<file path="config.mk">
export PLATFORM = asap7
export DESIGN_NAME = inv_sqrt_sched
export DESIGN_NICKNAME = d
export VERILOG_FILES = /design/src/rtl/inv_sqrt_sched.sv
export SDC_FILE = /design/constraint.sdc
export NUM_CORES = 1
export LEC_CHECK = 0
export BUFFER_PORTS_ARGS = -buffer_cell BUFx2_ASAP7_75t_R
export CELL_PAD_IN_SITES_DETAIL_PLACEMENT = 1
export CELL_PAD_IN_SITES_GLOBAL_PLACEMENT = 2
export CORE_ASPECT_RATIO = 0.5
export CORE_MARGIN = 1
export CORE_UTILIZATION = 30
export CORNER = BC
export DETAILED_ROUTE_END_ITERATION = 10
export PLACE_DENSITY = 0.75
export SYNTH_ARGS = -nofsm -noshare
export SYNTH_HDL_FRONTEND = slang
export SYNTH_SLANG_ARGS = --single-unit
</file>
<file path="constraint.sdc">
# times in ps, capacitances in fF
create_clock -name clk -period 274 [get_ports clk]
set_input_delay 27.4 -clock clk [delete_from_list [all_inputs] [get_ports clk]]
set_output_delay 27.4 -clock clk [all_outputs]
set_load 3 [all_outputs]
</file>
<file path="src/rtl/inv_sqrt_sched.sv">
// inv_sqrt_sched: round-robin scheduler sharing one pipelined inv_sqrt core.
// Results return with requester ID via a latency-aligned tag pipe.
module inv_sqrt_sched #(
  parameter int N       = 4,
  parameter int LATENCY = 36,
  parameter int MAX_OUT = 8,
  localparam int IDW    = $clog2(N)
) (
  input  logic            clk,
  input  logic            nrst,
  input  logic [N-1:0]    req_valid,
  input  logic [N*32-1:0] req_data,
  output logic [N-1:0]    req_ready,
  output logic [31:0]     core_x_out,
  output logic            core_valid_out,
  input  logic [31:0]     core_y_in,
  input  logic            core_valid_in,
  output logic            rsp_valid,
  output logic [IDW-1:0]  rsp_id,
  output logic [31:0]     rsp_data,
  output logic            busy,
  output logic            err
);

  localparam int CW  = $clog2(MAX_OUT + 1);
  localparam int GW  = $clog2(LATENCY + 2);
  localparam int IW1 = IDW + 1;

  localparam logic [CW-1:0]  CMAX    = CW'(MAX_OUT);
  localparam logic [GW-1:0]  GMAX    = GW'(LATENCY + 1);
  localparam logic [IDW-1:0] ID_LAST = IDW'(N - 1);
  localparam logic [IW1-1:0] N_W     = IW1'(N);

  logic [IDW-1:0] rr_ptr;
  logic [CW-1:0]  cnt_q [N];
  logic [N-1:0]   eligible;
  logic           grant_v;
  logic [IDW-1:0] grant_id;
  logic [31:0]    sel_data;

  logic [31:0]    core_x_q;
  logic           core_v_q;
  logic [IDW-1:0] issue_id_q;

  logic [LATENCY-1:0] tag_v_q;
  logic [IDW-1:0]     tag_id_q [LATENCY];
  logic               tag_v;
  logic [IDW-1:0]     tag_id;

  logic [N-1:0]   inc;
  logic [N-1:0]   dec;
  logic [GW-1:0]  guard_q;
  logic           armed;
  logic           err_q;

  always_comb begin
    for (int i = 0; i < N; i++) begin
      eligible[i] = req_valid[i]
                  & (cnt_q[i] < CMAX)
                  & nrst;
    end
  end

  // scan rr_ptr, rr_ptr+1, ... wrapping at N
  always_comb begin
    logic [IW1-1:0] idx;
    grant_v  = 1'b0;
    grant_id = '0;
    idx      = '0;
    for (int k = 0; k < N; k++) begin
      idx = {1'b0, rr_ptr} + IW1'(k);
      if (idx >= N_W) begin
        idx = idx - N_W;
      end
      if (!grant_v && eligible[idx[IDW-1:0]]) begin
        grant_v  = 1'b1;
        grant_id = idx[IDW-1:0];
      end
    end
  end

  always_comb begin
    req_ready = '0;
    sel_data  = '0;
    for (int i = 0; i < N; i++) begin
      if (grant_v && grant_id == IDW'(i)) begin
        req_ready[i] = 1'b1;
        sel_data     = req_data[32*i +: 32];
      end
    end
  end

  always_ff @(posedge clk) begin
    if (!nrst) begin
      rr_ptr <= '0;
    end else if (grant_v) begin
      if (grant_id == ID_LAST) begin
        rr_ptr <= '0;
      end else begin
        rr_ptr <= grant_id + 1'b1;
      end
    end
  end

  always_ff @(posedge clk) begin
    if (!nrst) begin
      core_v_q   <= 1'b0;
      core_x_q   <= '0;
      issue_id_q <= '0;
    end else begin
      core_v_q <= grant_v;
      if (grant_v) begin
        core_x_q   <= sel_data;
        issue_id_q <= grant_id;
      end
    end
  end

  assign core_x_out     = core_x_q;
  assign core_valid_out = core_v_q;

  always_ff @(posedge clk) begin
    if (!nrst) begin
      tag_v_q <= '0;
      for (int i = 0; i < LATENCY; i++) begin
        tag_id_q[i] <= '0;
      end
    end else begin
      tag_v_q[0]  <= core_v_q;
      tag_id_q[0] <= issue_id_q;
      for (int i = 1; i < LATENCY; i++) begin
        tag_v_q[i]  <= tag_v_q[i-1];
        tag_id_q[i] <= tag_id_q[i-1];
      end
    end
  end

  assign tag_v  = tag_v_q[LATENCY-1];
  assign tag_id = tag_id_q[LATENCY-1];

  // an untagged core result is never forwarded
  assign rsp_valid = core_valid_in & tag_v;
  assign rsp_id    = tag_id;
  assign rsp_data  = core_y_in;

  always_comb begin
    for (int i = 0; i < N; i++) begin
      inc[i] = grant_v && (grant_id == IDW'(i));
      dec[i] = rsp_valid
            && (rsp_id == IDW'(i))
            && (cnt_q[i] != '0);
    end
  end

  for (genvar g = 0; g < N; g++) begin : g_cnt
    always_ff @(posedge clk) begin
      if (!nrst) begin
        cnt_q[g] <= '0;
      end else begin
        unique case ({inc[g], dec[g]})
          2'b10:   cnt_q[g] <= cnt_q[g] + 1'b1;
          2'b01:   cnt_q[g] <= cnt_q[g] - 1'b1;
          default: cnt_q[g] <= cnt_q[g];
        endcase
      end
    end
  end

  always_comb begin
    busy = 1'b0;
    for (int i = 0; i < N; i++) begin
      busy = busy | (cnt_q[i] != '0);
    end
  end

  // core may still drain pre-reset work for LATENCY+1 cycles
  always_ff @(posedge clk) begin
    if (!nrst) begin
      guard_q <= '0;
    end else if (guard_q != GMAX) begin
      guard_q <= guard_q + 1'b1;
    end
  end

  assign armed = (guard_q == GMAX);

  always_ff @(posedge clk) begin
    if (!nrst) begin
      err_q <= 1'b0;
    end else if (armed && (core_valid_in != tag_v)) begin
      err_q <= 1'b1;
    end
  end

  assign err = err_q;

endmodule

</file>
<file path="asap7_excerpts/config.mk">
# Excerpt of asap7/config.mk
# A value set with ?= is a default, which the design's own settings replace.
export DONT_USE_CELLS          = *x1p*_ASAP7* *xp*_ASAP7*
export DONT_USE_CELLS          += SDF* ICG*
export PLACE_DENSITY ?= 0.60
export MIN_ROUTING_LAYER       ?= M2
export MIN_CLK_ROUTING_LAYER   ?= M4
export MAX_ROUTING_LAYER       ?= M7
</file>
<file path="asap7_excerpts/tech.lef">
# Excerpt of asap7/lef/asap7_tech_1x_201209.lef
LAYER M1
  TYPE ROUTING ;
  DIRECTION VERTICAL ;
  PITCH 0.036 ;
  WIDTH 0.018 ;
END M1
LAYER M2
  TYPE ROUTING ;
  DIRECTION HORIZONTAL ;
  WIDTH 0.018 ;
  PITCH 0.045 0.036 ;
END M2
LAYER M3
  TYPE ROUTING ;
  DIRECTION VERTICAL ;
  PITCH 0.036 ;
  WIDTH 0.018 ;
END M3
LAYER M4
  TYPE ROUTING ;
  DIRECTION HORIZONTAL ;
  PITCH 0.048 ;
  WIDTH 0.024 ;
END M4
LAYER M5
  TYPE ROUTING ;
  DIRECTION VERTICAL ;
  PITCH 0.048 ;
  WIDTH 0.024 ;
END M5
LAYER M6
  TYPE ROUTING ;
  DIRECTION HORIZONTAL ;
  PITCH 0.064 ;
  WIDTH 0.032 ;
END M6
LAYER M7
  TYPE ROUTING ;
  DIRECTION VERTICAL ;
  PITCH 0.064 ;
  WIDTH 0.032 ;
  TYPE ROUTING ;
  DIRECTION VERTICAL ;
END M7
# Excerpt of asap7/lef/asap7sc7p5t_28_R_1x_220121a.lef
SITE asap7sc7p5t
  CLASS CORE ;
  SIZE 0.054 BY 0.270 ;
END asap7sc7p5t
</file>
<file path="asap7_excerpts/setRC.tcl">
# Excerpt of asap7/setRC.tcl
# Resistance in kohm and capacitance in fF, per um of wire. Final timing uses extracted values instead.
set_layer_rc -layer M2 -resistance 4.62311E-02 -capacitance 1.84542E-01
set_layer_rc -layer M3 -resistance 3.63251E-02 -capacitance 1.53955E-01
set_layer_rc -layer M4 -resistance 2.03083E-02 -capacitance 1.89434E-01
set_layer_rc -layer M5 -resistance 1.93005E-02 -capacitance 1.71593E-01
set_layer_rc -layer M6 -resistance 1.18619E-02 -capacitance 1.76146E-01
set_layer_rc -layer M7 -resistance 1.25311E-02 -capacitance 1.47030E-01
set_wire_rc -signal -resistance 3.23151E-02 -capacitance 1.73323E-01
set_wire_rc -clock -resistance 5.13971E-02 -capacitance 1.44549E-01
</file>
<file path="asap7_excerpts/cells.lib">
/* An excerpt, not the whole library; the values are those that the flow read. It holds, for a
   selection of cell families, the type with the most instances after synthesis. It also covers part
   of the worst setup path after layout. Some of that path's arcs have their delay table, in full.
   Units and nominal conditions, the same in each file, are given once. Other cells, attributes and
   tables are omitted. */
/* asap7/lib/NLDM/asap7sc7p5t_OA_RVT_FF_nldm_211120.lib.gz */
library (asap7sc7p5t_OA_RVT_FF_nldm_211120) {
  delay_model : table_lookup;
  capacitive_load_unit (1,ff);
  leakage_power_unit : "1pW";
  time_unit : "1ps";
  voltage_unit : "1V";
  input_threshold_pct_fall : 50;
  input_threshold_pct_rise : 50;
  nom_temperature : 0;
  nom_voltage : 0.77;
  output_threshold_pct_fall : 50;
  output_threshold_pct_rise : 50;
  slew_lower_threshold_pct_fall : 10;
  slew_lower_threshold_pct_rise : 10;
  slew_upper_threshold_pct_fall : 90;
  slew_upper_threshold_pct_rise : 90;
  operating_conditions (PVT_0P77V_0C) {
    process : 1;
    temperature : 0;
    voltage : 0.77;
  }
  lu_table_template (delay_template_7x7_x1) {
    variable_1 : input_net_transition;
    variable_2 : total_output_net_capacitance;
  }
  cell (OA21x2_ASAP7_75t_R) {
    area : 0.10206;
    pin (Y) {
      direction : output;
      function : "(A1 * B) + (A2 * B)";
      timing () {
        related_pin : "A1";
        timing_sense : positive_unate;
        timing_type : combinational;
        cell_fall (delay_template_7x7_x1) {
          index_1 ("5, 10, 20, 40, 80, 160, 320");
          index_2 ("1.44, 2.88, 5.76, 11.52, 23.04, 46.08, 92.16");
          values ( \
            "16.9888, 19.4744, 23.5925, 30.8285, 44.4644, 71.2803, 124.764", \
            "18.0556, 20.5361, 24.6566, 31.9028, 45.534, 72.3642, 125.871", \
            "20.2547, 22.7275, 26.8179, 34.0033, 47.6281, 74.5127, 127.923", \
            "23.7309, 26.284, 30.5035, 37.8566, 51.5199, 78.3427, 131.831", \
            "29.0106, 31.7012, 36.047, 43.5237, 57.2979, 84.1206, 137.581", \
            "36.7434, 39.6477, 44.2654, 51.9074, 65.7758, 92.7177, 146.326", \
            "48.0763, 51.3305, 56.2412, 64.256, 78.4745, 105.434, 158.912" \
          );
        }
      }
    }
    pin (A1) {
      direction : input;
      capacitance : 0.618357;
      rise_capacitance : 0.61012;
      fall_capacitance : 0.618357;
    }
    pin (A2) {
      direction : input;
      capacitance : 0.64849;
      rise_capacitance : 0.64849;
      fall_capacitance : 0.648421;
    }
    pin (B) {
      direction : input;
      capacitance : 0.636321;
      rise_capacitance : 0.636321;
      fall_capacitance : 0.629252;
    }
  }
}
/* asap7/lib/NLDM/asap7sc7p5t_SIMPLE_RVT_FF_nldm_211120.lib.gz */
library (asap7sc7p5t_SIMPLE_RVT_FF_nldm_250407) {
  lu_table_template (delay_template_7x7) {
    variable_1 : input_net_transition;
    variable_2 : total_output_net_capacitance;
  }
  cell (AND2x2_ASAP7_75t_R) {
    area : 0.08748;
    cell_leakage_power : 91.3895;
    leakage_power () {
      value : 91.3895;
    }
    pin (Y) {
      direction : output;
      function : "(A * B)";
    }
    pin (A) {
      direction : input;
      capacitance : 0.565527;
      rise_capacitance : 0.565527;
      fall_capacitance : 0.554236;
    }
    pin (B) {
      direction : input;
      capacitance : 0.577011;
      rise_capacitance : 0.576139;
      fall_capacitance : 0.577011;
    }
  }
  cell (AND2x4_ASAP7_75t_R) {
    area : 0.1458;
    pin (Y) {
      direction : output;
      function : "(A * B)";
      timing () {
        related_pin : "B";
        timing_sense : positive_unate;
        timing_type : combinational;
        cell_fall (delay_template_7x7) {
          index_1 ("5, 10, 20, 40, 80, 160, 320");
          index_2 ("2.88, 5.76, 11.52, 23.04, 46.08, 92.16, 184.32");
          values ( \
            "13.4097, 15.6306, 19.4285, 26.3921, 39.9107, 66.7914, 120.504", \
            "15.0591, 17.2763, 21.0805, 28.056, 41.5883, 68.4676, 122.182", \
            "18.1853, 20.4022, 24.2237, 31.2055, 44.7275, 71.606, 125.311", \
            "22.8465, 25.1844, 29.1194, 36.151, 49.6807, 76.5876, 130.276", \
            "29.4255, 31.9446, 36.0334, 43.1891, 56.745, 83.6354, 137.277", \
            "38.9114, 41.6978, 46.0951, 53.4062, 66.9431, 93.8218, 147.538", \
            "52.9285, 56.0654, 60.989, 68.76, 82.4156, 109.209, 162.919" \
          );
        }
      }
    }
    pin (A) {
      direction : input;
      capacitance : 1.12829;
      rise_capacitance : 1.12829;
      fall_capacitance : 1.10568;
    }
    pin (B) {
      direction : input;
      capacitance : 1.0873;
      rise_capacitance : 1.08537;
      fall_capacitance : 1.0873;
    }
  }
  cell (NOR2x1_ASAP7_75t_R) {
    area : 0.08748;
    cell_leakage_power : 45.8729;
    leakage_power () {
      value : 45.8729;
    }
    pin (Y) {
      direction : output;
      function : "(!A * !B)";
    }
    pin (A) {
      direction : input;
      capacitance : 1.08944;
      rise_capacitance : 1.05275;
      fall_capacitance : 1.08944;
    }
    pin (B) {
      direction : input;
      capacitance : 1.10419;
      rise_capacitance : 1.10419;
      fall_capacitance : 1.10223;
    }
  }
}
/* asap7/lib/NLDM/asap7sc7p5t_SEQ_RVT_FF_nldm_220123.lib */
library (asap7sc7p5t_SEQ_RVT_FF_nldm_220123) {
  lu_table_template (delay_template_7x7) {
    variable_1 : input_net_transition;
    variable_2 : total_output_net_capacitance;
  }
  cell (DFFHQNx1_ASAP7_75t_R) {
    area : 0.2916;
    leakage_power () {
      value : 150.698;
    }
    pin (QN) {
      direction : output;
      function : "IQN";
    }
    pin (CLK) {
      direction : input;
      capacitance : 0.52201;
      rise_capacitance : 0.517449;
      fall_capacitance : 0.52201;
    }
    pin (D) {
      direction : input;
      capacitance : 0.62135;
      rise_capacitance : 0.62135;
      fall_capacitance : 0.619256;
    }
    ff (IQN,IQNN) {
      clocked_on : "CLK";
      next_state : "!D";
    }
  }
  cell (DFFHQNx2_ASAP7_75t_R) {
    area : 0.30618;
    pin (QN) {
      direction : output;
      function : "IQN";
      timing () {
        related_pin : "CLK";
        timing_sense : non_unate;
        timing_type : rising_edge;
        cell_rise (delay_template_7x7) {
          index_1 ("5, 10, 20, 40, 80, 160, 320");
          index_2 ("1.44, 2.88, 5.76, 11.52, 23.04, 46.08, 92.16");
          values ( \
            "39.372, 43.2268, 49.3688, 59.2733, 76.0052, 106.951, 167.63", \
            "40.9389, 44.7913, 50.9558, 60.8703, 77.5924, 108.555, 169.221", \
            "43.5267, 47.3786, 53.5183, 63.422, 80.1542, 111.113, 171.782", \
            "47.2823, 51.1412, 57.2802, 67.1841, 83.9162, 114.87, 175.538", \
            "52.1248, 55.9769, 62.1195, 72.0223, 88.7403, 119.711, 180.383", \
            "58.4588, 62.3299, 68.4572, 78.3637, 95.096, 126.066, 186.81", \
            "66.1063, 69.956, 76.0898, 85.9963, 102.737, 133.757, 194.393" \
          );
        }
      }
    }
    pin (CLK) {
      direction : input;
      capacitance : 0.521959;
      rise_capacitance : 0.517415;
      fall_capacitance : 0.521959;
    }
    pin (D) {
      direction : input;
      capacitance : 0.621553;
      rise_capacitance : 0.621553;
      fall_capacitance : 0.619432;
    }
    ff (IQN,IQNN) {
      clocked_on : "CLK";
      next_state : "!D";
    }
  }
}
</file>
=== After elaboration in Yosys (flattened, before gate mapping) ===
Memory sizes are Yosys's and may differ from the RTL's.
Cells that the tools add are included.

* Memories kept: 2
* Register bits: 80
* Memory bits (writable): 88
* Output and inout bits: 74

{| class="wikitable"
|+ Memories
! name !! words !! bits a word !! rd ports !! clocked after memory_dff !! wr ports !! line !! text
|-
| tag_id_q || 36 || 2 || 36 || 0 || 36 || 46 || <nowiki>logic [IDW-1:0] tag_id_q [LATENCY];</nowiki>
|-
| cnt_q || 4 || 4 || 4 || 0 || 4 || 35 || <nowiki>logic [CW-1:0] cnt_q [N];</nowiki>
|}

* $lt $le $gt $ge: 12
* Bitwise logic cells: 60
* Mux-type cells: 115
* Reduce and logical (&&, ||, !) cells: 29
* $add $sub $neg: 17
* Eq/ne operators: 17

{| class="wikitable"
|+ Operators with widths
! kind !! count
|-
| $mux W32 || 4
|-
| $mux W2 || 45
|-
| $or A1 B1 Y1 || 51
|-
| $mux W1 || 50
|-
| $mux W4 || 12
|-
| $add A4 B1 Y4 const B || 4
|-
| $eq A2 B2 Y1 const B || 8
|-
| $logic_and A1 B1 Y1 || 16
|-
| $lt A4 B4 Y1 const B || 4
|-
| $reduce_bool A4 Y1 || 4
|-
| $sub A4 B1 Y4 const B || 4
|-
| $eq A2 B1 Y1 const B || 6
|-
| $lt A2 B3 Y1 const B || 4
|-
| $and A1 B1 Y1 || 9
|-
| $ge A3 B3 Y1 const B || 3
|-
| $bmux W1 S2 || 4
|-
| $reduce_or A2 Y1 || 4
|-
| $sub A2 B1 Y2 const B || 4
|-
| $add A2 B2 Y3 const B || 2
|-
| $add A6 B1 Y6 const B || 1
|-
| $eq A6 B6 Y1 const B || 1
|-
| $ne A6 B6 Y1 const B || 1
|-
| $logic_not A2 Y1 || 2
|-
| $add A2 B1 Y3 const B || 1
|-
| 4 further kinds || 6
|}

=== Depth between registers and ports, before layout ===
* Depth in word-level cells: 24
* Gate-level depth with buffers: 13
* Depth with buffers taken out: 11

=== Worst setup path after synthesis ===
Ideal clock, no wire load.

* Path kind: reg-to-reg
* Start point: register rr_ptr[0]
* End point: memory cnt_q[2][2] (netlist name)
* Arrival: 268.9 ps
* Path buffers: 2
* Stages on the path, launching flop included: 13
* Clock period less this slack: 284.0 ps
* Setup time: 15.1 ps
* Required time: 258.9 ps
* Slack: -10.0 ps
* Path through: DFFHQNx1 BUFx4f AND4x1 NOR2x1 AOI22x1 AOI211x1 BUFx6f OA21x2 AND2x2 FAx1 OR4x1 AND4x1 AO21x1

{| class="wikitable"
|+ RTL lines
! element !! line !! text
|-
| start: declaration || 34 || <nowiki>logic [IDW-1:0] rr_ptr;</nowiki>
|-
| start signal: assignment || 100 || <nowiki>rr_ptr <= grant_id + 1'b1;</nowiki>
|-
| end: declaration || 35 ||
|}

=== Cells and area after synthesis, for the excerpt's cell types ===
{| class="wikitable"
|+ Cells by type
! library cell !! count !! area (µm²)
|-
| DFFHQNx1 || 168 || 48.989
|-
| AND2x2 || 119 || 10.410
|-
| NOR2x1 || 112 || 9.798
|-
| OA21x2 || 41 || 4.184
|-
| types not in the excerpt (29) || 391 || 35.750
|-
| total || 831 || 109.131
|}

=== Cell delays on the worst setup path of the routed design ===
Extracted parasitics: loads include the wires, and delays are computed at the effective capacitance, not at the whole load.

* Path kind: reg-to-reg
* Clock arrival at the launching flip-flop: 69.6 ps

{| class="wikitable"
|+ Arcs
! library cell !! timing arc !! transitions !! wire delay to the input (ps) !! slew at the input (ps) !! fanout !! load capacitance (fF) !! arc delay (ps) !! arrival at the output (ps)
|-
| DFFHQNx2 || CLK->QN || rise->rise || 0.0 || 12.5 || 8 || 7.00 || 53.3 || 122.9
|-
| AND4x1 || D->Y || rise->rise || 0.3 || 33.7 || 1 || 1.18 || 26.0 || 149.2
|-
| AO31x2 || B->Y || rise->rise || 0.1 || 13.4 || 2 || 2.17 || 21.0 || 170.4
|-
| AO32x2 || A3->Y || rise->rise || 0.2 || 12.0 || 4 || 5.49 || 29.1 || 199.7
|-
| NAND2x2 || B->Y || rise->fall || 0.5 || 23.6 || 2 || 2.22 || 9.3 || 209.4
|-
| BUFx3 || A->Y || fall->fall || 0.1 || 12.0 || 2 || 1.51 || 14.5 || 224.0
|-
| OA21x2 || A1->Y || fall->fall || 0.1 || 6.0 || 2 || 2.51 || 18.8 || 243.0
|-
| AND2x4 || B->Y || fall->fall || 0.4 || 11.8 || 1 || 1.75 || 14.7 || 258.1
|-
| FAx1 || CI->CON || fall->rise || 0.1 || 7.8 || 2 || 2.11 || 21.7 || 279.9
|-
| NAND2x1 || B->Y || rise->fall || 0.1 || 39.4 || 1 || 0.84 || 9.5 || 289.5
|-
| AO21x1 || B->Y || fall->fall || 0.1 || 12.7 || 2 || 1.37 || 18.6 || 308.2
|-
| BUFx3 || A->Y || fall->fall || 0.1 || 10.5 || 1 || 1.13 || 13.6 || 321.8
|-
| NAND2x1 || A->Y || fall->rise || 0.1 || 5.3 || 1 || 0.73 || 7.9 || 329.8
|-
| AO21x1 || A1->Y || rise->rise || 0.1 || 10.0 || 1 || 0.65 || 13.0 || 342.8
|}

* Arrival: 342.9 ps
* Required time: 321.8 ps
* Slack: -21.1 ps

==> qor.csv <==
stage;metric;value;unit
status;status;finished with violations;
status;failing checks;setup timing;
timing;fin crit share;1.08;
place;worst slack, placed;4.19;ps
synthesis;syn nets;999;
finish;fin cells;1129;
clocking;CTS sink count;168;
synthesis;yosys warns;1;
power_and_ir_drop;net switching power;0.00104;W
critical_path;crit path cell chain;AND4x1 > AO31x2 > AO32x2 > NAND2x2 > BUFx3 > OA21x2 > AND2x4 > FAx1 > NAND2x1 > AO21x1 > BUFx3 > NAND2x1 > AO21x1;
grt;largest net degree at the start of global routing;95;
critical_path;arrival time at the worst endpoint;343;ps
finish;Layout Utilization;0.382;
clocking;clock buffer depth;2;
worst_hold_path;Hold Crit Depth;3;
timing;Worst Max-Slew Pin Slew;227;ps
grt;global route total overflow;0;
place;dpl hpwl;1670;um
critical_path;RR Endpoint;cnt_q[2][2]$_SDFFCE_PN0P_;
clocking;CTS root buf;BUFx8;
floorplan;Die Y;15.5;um
critical_path;Reg2Reg Depth;13;
drt;final WL;2550;um
synthesis;Post-synth ARST share;0;
finish;most frequent cells in the layout;BUFx2, DFFHQNx1, AND2x2, NOR2x1, INVx1;
critical_path;CP Max Fanout;8;
finish;commonest non-fill, non-tap cell in the layout;BUFx2;
synthesis;Synth Flop Type;DFFHQNx1;
power_and_ir_drop;Flop pwr share;0.340;
finish;Layout fillers;2033;
critical_path;Max stage delay cell, worst path;DFFHQNx2;
floorplan;row cnt;49;
place;I/O Buffers;176;
drt;drt wl/cell;2.25;um
timing;Final min period;295;ps
finish;share of post-route cells with drive strength above 1;0.478;
clocking;worst-skew pair later-pin latency;70;ps
worst_hold_path;Hold Crit Class;primary input to flip-flop;
synthesis;Post-Syn Area;109;um2
finish;Layout area overhead;24.9;%
power_and_ir_drop;Gate power share;0.290;
timing;Setup TNS Final;-80.9;ps
finish;register area;49.0;um2
critical_path;crit path launch type;flip-flop;
grt;global-route usage over all layers;0.0693;
floorplan;core area;356;um2
floorplan;Initial Utilization;0.306;
floorplan;Die ar.;449;um2
timing;final-report setup violation count;6;
synthesis;post-synthesis register bit count;168;
timing;max-slew violations;0;
finish;nets;1161;
critical_path;Critical Path End Type;flip-flop;
timing;Hold Vio Cnt, Final;0;
power_and_ir_drop;VDD IR max;8950;uV
finish;Finished Cell Area;136;um2
job;max cap viols;0;
synthesis;post-synthesis cell type count;33;
critical_path;critical path class;flip-flop to flip-flop;
synthesis;synthesized area per cell;0.131;um2
timing;skew final;17.8;ps
critical_path;r2r setup slk;-21;ps
synthesis;cells after synthesis;831;
finish;footprint of the multi-input gates;51.4;um2
drt;DRC errors left;0;
critical_path;top cell family by delay on the critical path;compound AO/OA/AOI/OAI gates;
drt;vias;7746;
critical_path;Worst path max stage delay;53;ps
power_and_ir_drop;Sw Ratio;0.323;
clocking;Clock transition at path regs;13;ps
power_and_ir_drop;pwr dens;23600;nW/um2
power_and_ir_drop;clock network power share;0.370;
timing;unrepaired setup endpoints after global routing;true;
grt;vias in the first global route;7666;
clocking;CTS H-tree lvls;4;
timing;FMAX;3390;MHz
timing;final setup margin;-21.1;ps
drt;Initial DRT Pass Iterations;4;
power_and_ir_drop;Leakage;87.1;nW
place;GP Congestion;0.536;
finish;antenna cells;0;
worst_hold_path;hold endpoint;core_x_out[10]$_SDFFE_PN0P_;
drt;post-route ant nets;0;
critical_path;r2r startpoint;rr_ptr[0]$_SDFFE_PN0P_;
drt;Initial DRC Count;163;
grt;first-pass GRT wire length;3940;um
critical_path;worst path bufs/invs;2;
timing;max-slew headroom at the worst pin;0.290;
clocking;TritonCTS clock tree;done;
synthesis;sequential area share after synthesis;0.449;
place;placed insts;1068;
clocking;CTS Buf Count;17;
drt;Via density;6.86;
floorplan;die width;29.0;um
power_and_ir_drop;Internal Power;0.00218;W
floorplan;IO Pins;241;
critical_path;Critical Path RT;322;ps
worst_hold_path;Hold Startpoint;req_data[10];
place;area post-placement;122;um2
## repair_timing
action | CTS | global route
setup buffers | 20 | 3
pin swaps | 13 | 9
hold buffers | 0 | 4
endpoints found under the hold margin | 0 | 4
cloned | 3 | 2
gates resized for setup | 29 | 24
setup endpoints to repair | 4 | 39
## area by class of cell
cell class	instances	share of cell area
clock inverters	15	0.0313
multi-input cells	510	0.377
well taps	123	0.0263
repair buffers	230	0.146
flip-flops and latches	168	0.360
clock buffers	17	0.0389
inverters	66	0.0214
## worst reg2reg max path, stage by stage (launching register included)
cell      delay (ps)
DFFHQNx2          53
AND4x1            26
AO31x2            21
AO32x2            29
NAND2x2           10
BUFx3             15
OA21x2            19
AND2x4            15
FAx1              22
NAND2x1           10
AO21x1            19
BUFx3             14
NAND2x1            8
AO21x1            13
## cells by family after synthesis
logic type,after synthesis,synth area share
simple gates,357,0.292
flops,168,0.449
buf+inv,153,0.0868
compound gates,146,0.161
xor+xnor,6,0.00882
fa+ha+maj,1,0.00187
## synthesized netlist by cell type (2+ instances only)
library cell  number  area (um2)
AOI21x1            3       0.350
XNOR2x2            4       0.642
OR3x1             11       0.962
NOR3x1             2       0.321
AO221x1           32        4.67
AND3x1            24        2.10
BUFx2             78        5.69
AO21x1            11       0.962
INVx1             66        2.89
BUFx4f             2       0.233
OAI21x1            8       0.933
XOR2x2             2       0.321
NOR2x1           112        9.80
AOI211x1           2       0.350
OA211x2           35        4.08
OA21x2            41        4.18
OA33x2             3       0.437
AND4x1            21        2.14
OR4x1             13        1.33
BUFx3              6       0.525
AND2x2           119        10.4
OA22x2             3       0.437
DFFHQNx1         168        49.0
NAND2x1           53        4.64
AO32x1             4       0.467
## power by group through the flow
stage | sequential (W) | clock [W] | combinational [W]
after floorplan | 0.00111 | 0 | 0.000663
after CTS | 0.00109 | 0.00120 | 0.000904
final | 0.00109 | 0.00119 | 0.000933
after detailed placement | 0.00112 | 0 | 0.000804
after global placement | 0.00112 | 0 | 0.000798
after global routing | 0.00110 | 0.00124 | 0.000973
## per-stage QoR
stage               hold WS [ps]  power, W
global route              0.0650   0.00331
floorplan                   29.9   0.00178
global placement            30.1   0.00192
finish                      2.72   0.00322
CTS                        0.780   0.00319
detailed placement          30.4   0.00193
## flip-flops by register name, summed over array words and instances, names as in the netlist
| register | count |
|---|---|
| cnt_q | 16 |
| guard_q | 6 |
| err | 1 |
| rr_ptr | 2 |
| tag_v_q | 36 |
| tag_id_q | 72 |
| issue_id_q | 2 |
| core_x_out | 32 |
| core_valid_out | 1 |
## worst max path at each step
stage / slack, ps / start / cells after the start / endpoint
after CTS: -13 / rr_ptr[0]$_SDFFE_PN0P_ / 12 / cnt_q[2][2]$_SDFFCE_PN0P_
after floorplan: -9 / rr_ptr[0]$_SDFFE_PN0P_ / 12 / cnt_q[2][2]$_SDFFCE_PN0P_
after detailed placement: 4 / nrst / 12 / cnt_q[2][2]$_SDFFCE_PN0P_
final: -21 / rr_ptr[0]$_SDFFE_PN0P_ / 13 / cnt_q[2][2]$_SDFFCE_PN0P_
after global placement: 7 / nrst / 12 / cnt_q[2][2]$_SDFFCE_PN0P_
after global routing: -27 / rr_ptr[0]$_SDFFE_PN0P_ / 13 / cnt_q[2][2]$_SDFFCE_PN0P_
## metal layers
metal / wire, um / global-route usage / up-vias
M2: 993 / 0.147 / 4120
M4: 162 / 0.0258 / 204
M6: 5 / 0.00154 / 0
M3: 1190 / 0.134 / 353
M1: - / - / 3051
M7: 0 / 0 / -
M5: 192 / 0.0334 / 18
Note: power is estimated with default switching activity, not from simulation.
